### config.mk
export PLATFORM = ihp-sg13g2
export DESIGN_NAME = mod_sub_arbiter
export DESIGN_NICKNAME = d
export VERILOG_FILES = /design/src/rtl/kyber_pkg.sv /design/src/rtl/rr_arbiter.sv /design/src/rtl/mod_sub_arbiter.sv
export SDC_FILE = /design/constraint.sdc
export NUM_CORES = 1
export LEC_CHECK = 0
export ABC_AREA = 1
export BUFFER_PORTS_ARGS = -buffer_cell sg13g2_buf_4
export CORE_ASPECT_RATIO = 1.5
export CORE_MARGIN = 20
export CORE_UTILIZATION = 48
export CTS_CLUSTER_SIZE = 5
export DETAILED_ROUTE_END_ITERATION = 10
export GPL_TIMING_DRIVEN = 0
export PLACE_DENSITY_LB_ADDON = 0.15
export SYNTH_ARGS = -nofsm -noshare
export SYNTH_HDL_FRONTEND = slang
export SYNTH_SLANG_ARGS = --single-unit
### constraint.sdc
create_clock -name clk -period 1.01 [get_ports clk]
set_input_delay 0.202 -clock clk [delete_from_list [all_inputs] [get_ports clk]]
set_output_delay 0.202 -clock clk [all_outputs]
set_load 0.02 [all_outputs]
### src/rtl/kyber_pkg.sv
// Shared Kyber constants and small elaboration helpers used by the arithmetic
// sharing units (arbiters, tag pipes) around the NTT datapath.
package kyber_pkg;

   localparam int KYBER_Q     = 3329;
   localparam int COEFF_W     = 12;
   localparam int SUB_LATENCY = 3;

   // Index width that stays at least one bit wide, so single-bit selects remain legal.
   function automatic int clog2_min1(input int n);
      return (n <= 2) ? 1 : $clog2(n);
   endfunction

endpackage

### src/rtl/rr_arbiter.sv
// Round-robin arbiter: grants the first requester found scanning upward from ptr+1,
// wrapping modulo N. Purely combinational; the owner keeps the pointer register.
module rr_arbiter #(
   parameter int N  = 2,
   parameter int IW = (N <= 2) ? 1 : $clog2(N)
) (
   input  logic [N-1:0]  req,
   input  logic [IW-1:0] ptr,
   output logic [N-1:0]  gnt,
   output logic [IW-1:0] gnt_idx
);

   logic any_req;

   assign any_req = |req;

   always_comb begin
      // NOTE: every output gets a default before any conditional write, so no latch is inferred.
      gnt     = '0;
      gnt_idx = ptr;
      // Lowest requester overall is the wrap-around candidate; a lowest one above ptr overrides it.
      for (int i = N - 1; i >= 0; i--) begin
         if (req[i]) gnt_idx = IW'(i);
      end
      for (int i = N - 1; i >= 0; i--) begin
         if (req[i] && (IW'(i) > ptr)) gnt_idx = IW'(i);
      end
      if (any_req) gnt[gnt_idx] = 1'b1;
   end

endmodule

### src/rtl/mod_sub_arbiter.sv
// Shares one pipelined modular subtractor between NUM_REQ butterfly lanes: round-robin
// issue, a tag pipe tracking ownership through the subtractor, and drain/idle control.
module mod_sub_arbiter
   import kyber_pkg::*;
#(
   parameter int DATA_WIDTH  = COEFF_W,
   parameter int MODULUS     = KYBER_Q,
   parameter int NUM_REQ     = 2,
   parameter int SUB_LATENCY = kyber_pkg::SUB_LATENCY
) (
   input  logic                          clk,
   input  logic                          rst_n,
   input  logic                          enable,
   input  logic [NUM_REQ-1:0]            req_valid,
   input  logic [NUM_REQ*DATA_WIDTH-1:0] req_a,
   input  logic [NUM_REQ*DATA_WIDTH-1:0] req_b,
   output logic [NUM_REQ-1:0]            req_ready,
   output logic                          sub_enable,
   output logic                          sub_valid_in,
   output logic [DATA_WIDTH-1:0]         sub_a,
   output logic [DATA_WIDTH-1:0]         sub_b,
   input  logic [DATA_WIDTH-1:0]         sub_result,
   input  logic                          sub_valid_out,
   output logic [NUM_REQ-1:0]            rsp_valid,
   output logic [DATA_WIDTH-1:0]         rsp_result,
   output logic                          idle,
   output logic                          err_orphan
);

   localparam int TAG_W = clog2_min1(NUM_REQ);
   // Holds the worst case: SUB_LATENCY+1 ops in the pipe plus one whose strobe is pending.
   localparam int CNT_W = clog2_min1(SUB_LATENCY + 3);

   if (NUM_REQ < 2 || NUM_REQ > 8) begin : g_bad_num_req
      $error("mod_sub_arbiter: NUM_REQ must be within 2..8");
   end
   if (MODULUS < 2 || MODULUS >= (1 << DATA_WIDTH)) begin : g_bad_modulus
      $error("mod_sub_arbiter: MODULUS does not fit DATA_WIDTH");
   end

   logic [NUM_REQ-1:0]    req_eff;
   logic [NUM_REQ-1:0]    gnt;
   logic [TAG_W-1:0]      gnt_idx;
   logic                  hs;

   logic [TAG_W-1:0]      ptr_q, ptr_d;
   logic                  sub_enable_q, sub_enable_d;
   logic                  sub_valid_in_q, sub_valid_in_d;
   logic [DATA_WIDTH-1:0] sub_a_q, sub_a_d;
   logic [DATA_WIDTH-1:0] sub_b_q, sub_b_d;
   logic [TAG_W-1:0]      issue_tag_q, issue_tag_d;

   logic [SUB_LATENCY-1:0] tag_vld_q, tag_vld_d;
   logic [TAG_W-1:0]       tag_q [SUB_LATENCY];
   logic [TAG_W-1:0]       tag_d [SUB_LATENCY];
   logic                   tag_vld_out;
   logic [TAG_W-1:0]       tag_out;

   logic                  retire_q, retire_d;
   logic [NUM_REQ-1:0]    rsp_valid_q, rsp_valid_d;
   logic [DATA_WIDTH-1:0] rsp_result_q, rsp_result_d;
   logic                  err_orphan_q, err_orphan_d;
   logic [CNT_W-1:0]      cnt_q, cnt_d;

   // sub_enable_q doubles as "unit out of reset", keeping req_ready low during and right after reset.
   assign req_eff = req_valid & {NUM_REQ{enable & sub_enable_q}};

   rr_arbiter #(
      .N  (NUM_REQ),
      .IW (TAG_W)
   ) u_rr (
      .req     (req_eff),
      .ptr     (ptr_q),
      .gnt     (gnt),
      .gnt_idx (gnt_idx)
   );

   assign hs = |gnt;

   always_comb begin
      ptr_d          = ptr_q;
      sub_enable_d   = 1'b1;
      sub_valid_in_d = hs;
      sub_a_d        = sub_a_q;
      sub_b_d        = sub_b_q;
      issue_tag_d    = issue_tag_q;
      if (hs) begin
         ptr_d       = gnt_idx;
         sub_a_d     = req_a[int'(gnt_idx) * DATA_WIDTH +: DATA_WIDTH];
         sub_b_d     = req_b[int'(gnt_idx) * DATA_WIDTH +: DATA_WIDTH];
         issue_tag_d = gnt_idx;
      end
   end

   // Tag stage 0 is loaded alongside sub_valid_in, so the last stage lines up with sub_valid_out.
   always_comb begin
      tag_vld_d[0] = sub_valid_in_q;
      tag_d[0]     = issue_tag_q;
      for (int i = 1; i < SUB_LATENCY; i++) begin
         tag_vld_d[i] = tag_vld_q[i-1];
         tag_d[i]     = tag_q[i-1];
      end
   end

   assign tag_vld_out = tag_vld_q[SUB_LATENCY-1];
   assign tag_out     = tag_q[SUB_LATENCY-1];

   always_comb begin
      rsp_valid_d  = '0;
      rsp_result_d = rsp_result_q;
      retire_d     = tag_vld_out;
      err_orphan_d = err_orphan_q | (sub_valid_out ^ tag_vld_out);
      if (sub_valid_out && tag_vld_out) begin
         rsp_valid_d[tag_out] = 1'b1;
         rsp_result_d         = sub_result;
      end
   end

   // An op leaves the count when its response strobe has been issued, so idle trails the last strobe.
   always_comb begin
      cnt_d = cnt_q;
      if (hs && !retire_q)      cnt_d = cnt_q + CNT_W'(1);
      else if (!hs && retire_q) cnt_d = cnt_q - CNT_W'(1);
   end

   always_ff @(posedge clk or negedge rst_n) begin
      if (!rst_n) begin
         ptr_q          <= TAG_W'(NUM_REQ - 1);
         sub_enable_q   <= 1'b0;
         sub_valid_in_q <= 1'b0;
         sub_a_q        <= '0;
         sub_b_q        <= '0;
         issue_tag_q    <= '0;
         // NOTE: the tag pipe is reset as a whole; an op in flight at reset must never surface afterwards.
         tag_vld_q      <= '0;
         for (int i = 0; i < SUB_LATENCY; i++) tag_q[i] <= '0;
         retire_q       <= 1'b0;
         rsp_valid_q    <= '0;
         rsp_result_q   <= '0;
         err_orphan_q   <= 1'b0;
         cnt_q          <= '0;
      end else begin
         // NOTE: non-blocking updates make every flop sample its _d from the same pre-edge state.
         ptr_q          <= ptr_d;
         sub_enable_q   <= sub_enable_d;
         sub_valid_in_q <= sub_valid_in_d;
         sub_a_q        <= sub_a_d;
         sub_b_q        <= sub_b_d;
         issue_tag_q    <= issue_tag_d;
         tag_vld_q      <= tag_vld_d;
         for (int i = 0; i < SUB_LATENCY; i++) tag_q[i] <= tag_d[i];
         retire_q       <= retire_d;
         rsp_valid_q    <= rsp_valid_d;
         rsp_result_q   <= rsp_result_d;
         err_orphan_q   <= err_orphan_d;
         cnt_q          <= cnt_d;
      end
   end

   assign req_ready    = gnt;
   assign sub_enable   = sub_enable_q;
   assign sub_valid_in = sub_valid_in_q;
   assign sub_a        = sub_a_q;
   assign sub_b        = sub_b_q;
   assign rsp_valid    = rsp_valid_q;
   assign rsp_result   = rsp_result_q;
   assign idle         = (cnt_q == '0) && !sub_valid_in_q;
   assign err_orphan   = err_orphan_q;

endmodule
# ---- Word level (Yosys, flattened, before mapping)
# Cells that the tools add are included.
dict set report totals {
  ff_bits 53
  input_bits 66
  output_inout_bits 44
}
dict set report op_classes {
  addsub 2
  mul 1
  order_cmp 5
  shift 2
  muxes 11
  bitwise_logic 4
  n_reduce_logical 14
}
# op n
set op_table {}
lappend op_table {{variable part select 24 x 32 -> 12 bit} 1}
lappend op_table {{variable part select 24 x 6 -> 12 bit} 1}
lappend op_table {{logical AND 1 bit} 7}
lappend op_table {{2-to-1 mux 3 bit} 2}
lappend op_table {{2-to-1 mux 1 bit} 5}
lappend op_table {{< comparator 1 x 2 -> 1 bit, second input constant} 2}
lappend op_table {{2-to-1 mux 2 bit} 2}
lappend op_table {{OR reduction 2 bit} 2}
lappend op_table {{adder 3 x 1 -> 3 bit, second input constant} 1}
lappend op_table {{logical NOT 1 bit} 3}
lappend op_table {{logical NOT 3 bit} 1}
lappend op_table {{multiplier 1 x 2 -> 3 bit, second input constant} 1}
lappend op_table {{subtractor 3 x 1 -> 3 bit, second input constant} 1}
lappend op_table {{bitwise AND 2 bit} 1}
lappend op_table {{demux 1 bit (select 1 bit)} 2}
lappend op_table {{>= comparator 1 bit, second input constant} 2}
lappend op_table {{nonzero test 2 bit} 1}
lappend op_table {{bitwise AND 1 bit} 1}
lappend op_table {{> comparator 1 bit, first input constant} 1}
lappend op_table {{OR 1 bit} 1}
lappend op_table {{XOR 1 bit} 1}

# ---- Longest topological paths before layout
dict set report logic_depth {
  ltp_word 15
  ltp_mapped 8
  ltp_nobuf 7
}

# ---- Modules after synthesis
# A second synthesis with hierarchy kept.
dict set report unflattened {
  hier_cells 214
  hier_area_um2 4064.3
}
# module n_inst cells_per_inst area_each_um2 seq_area_each_um2
set by_module_without_submodules {}
lappend by_module_without_submodules {mod_sub_arbiter 1 206 4004.4 2596.4}
lappend by_module_without_submodules {rr_arbiter 1 8 59.9 0.0}

# ---- Least setup slack after synthesis
# No wires, ideal clock.
dict set report synth_timing {
  path_kind {register -> output}
  from {register sub_enable_q (netlist: sub_enable)}
  to {output req_ready[1]}
  arrival_ns 0.834
  t_required_ns 0.808
  path_slack_ns -0.026
  path_stages_with_launch 8
  path_cell_list {dfrbpq_1 -> nand2_2 -> inv_2 -> nand3_1 -> nand2_2 -> nand2_2 -> buf_4 -> inv_1}
}
dict set report synth_via {
  elab_chain_cells 10
}
# item line_no
set synth_rtl {}
lappend synth_rtl {{start: declaration} mod_sub_arbiter.sv:47} ;# logic sub_enable_q, sub_enable_d;
lappend synth_rtl {{start signal: assignment} mod_sub_arbiter.sv:145} ;# sub_enable_q <= sub_enable_d;
lappend synth_rtl {{bitwise AND 1 bit *} mod_sub_arbiter.sv:66} ;# assign req_eff = req_valid & {NUM_REQ{enable & sub_enable_q}};
lappend synth_rtl {{bitwise AND 2 bit *} mod_sub_arbiter.sv:66}
lappend synth_rtl {{2-to-1 mux 1 bit (2 in series)} rr_arbiter.sv:23} ;# if (req[i]) gnt_idx = IW'(i);
lappend synth_rtl {{2-to-1 mux 1 bit} rr_arbiter.sv:26} ;# if (req[i] && (IW'(i) > ptr)) gnt_idx = IW'(i);
lappend synth_rtl {{< comparator 1 x 2 -> 1 bit (implied by the code) or >= comparator 1 bit (tied branches)} rr_arbiter.sv:28} ;# if (any_req) gnt[gnt_idx] = 1'b1;
lappend synth_rtl {{logical AND 1 bit (implied by the code)} rr_arbiter.sv:28}
lappend synth_rtl {{2-to-1 mux 1 bit (implied by the code)} rr_arbiter.sv:28}
lappend synth_rtl {{demux 1 bit (select 1 bit)} rr_arbiter.sv:28}
lappend synth_rtl {{2-to-1 mux 2 bit *} rr_arbiter.sv:28}
lappend synth_rtl {{end: declaration} mod_sub_arbiter.sv:17} ;# output logic [NUM_REQ-1:0] req_ready,
# Every way passes the cells marked *; elsewhere a longest branch is shown, timed or not.

# ---- Worst setup path in the final report
# Same ends and word-level chain as after synthesis.

==> results.sh <==
export IMPL_finalMaxSlewViolations=0
export IMPL_drt_metal2_wl_um=5645
export IMPL_yosysSeqAreaShare_pct=63.07
export IMPL_final_cell_area_um2=6316
export IMPL_drv_fanout=0
export IMPL_final_cell_mix="buf_4, dfrbpq_1, nand2_1, inv_1, buf_1"
export IMPL_wl_per_cell_um=25.62
export IMPL_crit_reg2reg_capture="sub_b[11]"
export IMPL_finalPower_mw=5.745
export IMPL_drtIter0Drc=103
export IMPL_die_area_um2=17740
export IMPL_syn_num_nets=291
export IMPL_numPortBuffers=109
export IMPL_cts_buffer_depth=2
export IMPL_ys_top_cells_by_area="dfrbpq_1, nand2_1, nand3_1"
export IMPL_slew_headroom_pct=90.52
export IMPL_holdPathStages=3
export IMPL_clk_pin_slew_ns=0.05
export IMPL_grt_max_degree=9
export IMPL_violations="setup timing"
export IMPL_worst_slew_pin_slew_ns=0.2376
export IMPL_synth_area_um2=4117
export IMPL_overflow=0
export IMPL_ioPinCount=110
export IMPL_grt_pass1_wl_um=14650
export IMPL_grt_pass1_vias=2029
export IMPL_worstPathRequired_ns=0.81
export IMPL_totalWireLength_um=9787
export IMPL_initial_core_util_pct=49.84
export IMPL_rsz0062_at_grt="true"
export IMPL_clock_root_buffer="buf_4"
export IMPL_power_density_nw_per_um2=909.6
export IMPL_drive_above_1_share_pct=39.53
export IMPL_leakage_nw=175.4
export IMPL_fin_cells=382
export IMPL_crit_type="register to output port"
export IMPL_hold_buffers=0
export IMPL_final_nets=443
export IMPL_die_w_um=115.6
export IMPL_yosysUniqueCellTypes=21
export IMPL_timing_fmax_ghz=0.8670
export IMPL_numCtsBuffers=9
export IMPL_ys_seq_elements=53
export IMPL_place_gp_congestion=0.5684
export IMPL_status="finished with violations"
export IMPL_drc_errors=0
export IMPL_vias_per_cell=5.207
export IMPL_cts_tree="built"
export IMPL_rows=29
export IMPL_synth_top_flop_cell="dfrbpq_1"
export IMPL_cp_start_kind="register"
export IMPL_synth_top_area_cell="dfrbpq_1"
export IMPL_setup_slack_ns=-0.1434
export IMPL_regToRegStartpoint="sub_enable"
export IMPL_final_common_cell="buf_4"
export IMPL_grtUsageTotal_pct=7.768
export IMPL_postRouteAntennaNets=0
export IMPL_layout_min_cycle_time_ns=1.153
export IMPL_die_y_um=153.4
export IMPL_h_tree_depth=3
export IMPL_yosys_warnings=1
export IMPL_critPathCapture="req_ready[1]"
export IMPL_diodes=0
export IMPL_reg2reg_slack_ns=-0.07
export IMPL_antenna_found_initial=0
export IMPL_placed_cells=352
export IMPL_tap_cells=0
export IMPL_post_route_util_pct=76.46
export IMPL_cp_end_kind="output port"
export IMPL_cp_startpoint="sub_enable"
export IMPL_final_setup_viol_count=11
export IMPL_hold_viol_final=0
export IMPL_wl_metal3_um=3927
export IMPL_dpl_cell_area_um2=5831
export IMPL_via_count=1989
export IMPL_fin_worst_skew_ns=0.002837
export IMPL_clock_sinks=53
export IMPL_drtPass1Iterations=5
export IMPL_arrival_ns=0.95
export IMPL_fin_crit_sh_pct=114.2
export IMPL_maxCapViolCount=0
export IMPL_hold_path_class="input pin to register"
export IMPL_detailedPlace_worstSlack_ns=-0.3697
export IMPL_dr_wl_metal4_um=215
export IMPL_ff2ff_path_depth=10
export IMPL_syn2layout_area_growth_pct=53.42
export IMPL_detailed_place_hpwl_um=7869
export IMPL_syn_inst=225
export IMPL_yosysTopAreaCellShare_pct=63.07
export IMPL_postSynthAreaPerCell_um2=18.30
export IMPL_max_vdd_ir_drop_uv=10020
export IMPL_worstPathMaxFanout=3
export IMPL_core_area_um2=8261
export IMPL_clkLatencyLatePin_ns=0.23
## per-stage QoR
stage               TNS, ns  hold slack, ns
CTS                  -1.114          0.1288
finish              -0.7104          0.1345
global route         -2.725          0.1147
global placement     -1.734          0.1853
detailed placement   -5.562          0.1842
floorplan                 0          0.1836
## kinds of logic (layout without fill, tap and decap cells)
| group | Yosys count | count (layout) | share of synthesized area [%] |
|---|---|---|---|
| compound gates | 29 | 29 | 7.129 |
| xor+xnor | 2 | 2 | 0.7052 |
| buf+inv | 43 | 200 | 6.391 |
| flops | 53 | 53 | 63.07 |
| mux | 12 | 12 | 5.289 |
| other cells | 1 | 1 | 0.1763 |
| simple gates | 85 | 85 | 17.23 |
## per-layer routing
layer / share of wire [%] / vias up / GRT usage [%]
Metal4: 2.2 / 0 / 0.2432
Metal5: 0 / - / 0
Metal1: - / 1087 / -
Metal3: 40 / 32 / 10.41
Metal2: 58 / 870 / 22.11
## area by class of cell
cell class	instances	area, um^2
clock inverter	3	16.33
clock buffer	13	159.7
tie	1	7.258
timing repair buffer	144	2009
sequential	53	2602
inverter	33	196.0
multi-input combinational	128	1270
buffer	7	56.25
fill	368	1945
## Yosys cell counts, types with 2 or more instances
cell type  number
a22oi_1        12
buf_1           8
dfrbpq_1       53
inv_1          32
mux2_1         12
nand2_1        34
nand2_2         3
nand2b_1       14
nand3_1        27
nor2_1          3
nor2b_1         2
o21ai_1        15
xnor2_1         2
## flip-flops by register name, indices dropped and copies added, names as in the netlist
signal and cells:
cnt_q 3, err_orphan 1, issue_tag_q 1, ptr_q 1, retire_q 1, rsp_result 12
rsp_valid 2, sub_a 12, sub_b 12, sub_enable 1, sub_valid_in 1, tag_d 2
tag_out 1, tag_vld_q 3
## worst max-delay path, stage by stage (launching register included)
cell and delay [ns]:
dfrbpq_2 0.20, nand2_2 0.07, inv_2 0.04, nand3_1 0.10, nand2_2 0.06, nand2_2 0.07
buf_8 0.09, inv_4 0.02, buf_8 0.07
## power breakdown
group | internal [mW] | switching (mW)
registers | 3.38 | 0.151
clock network | 0.382 | 0.451
logic | 0.750 | 0.630
total | 4.51 | 1.23
## what timing repair did
action,CTS,global route
endpoints found under the setup margin,26,35
pin swaps,2,5
setup buffers,11,7
resized for setup,23,25
cloned,0,0
## worst min-delay path by stage
stage | start | to | slack [ns]
finish | req_a[14] | sub_a[2] | 0.13
global route | req_a[19] | sub_a[7] | 0.11
CTS | req_a[19] | sub_a[7] | 0.13
detailed placement | tag_d[1] | tag_d[0] | 0.18
global placement | tag_d[1] | tag_d[0] | 0.19
floorplan | tag_d[1] | tag_d[0] | 0.18
Power figures use the tool's default switching activity.
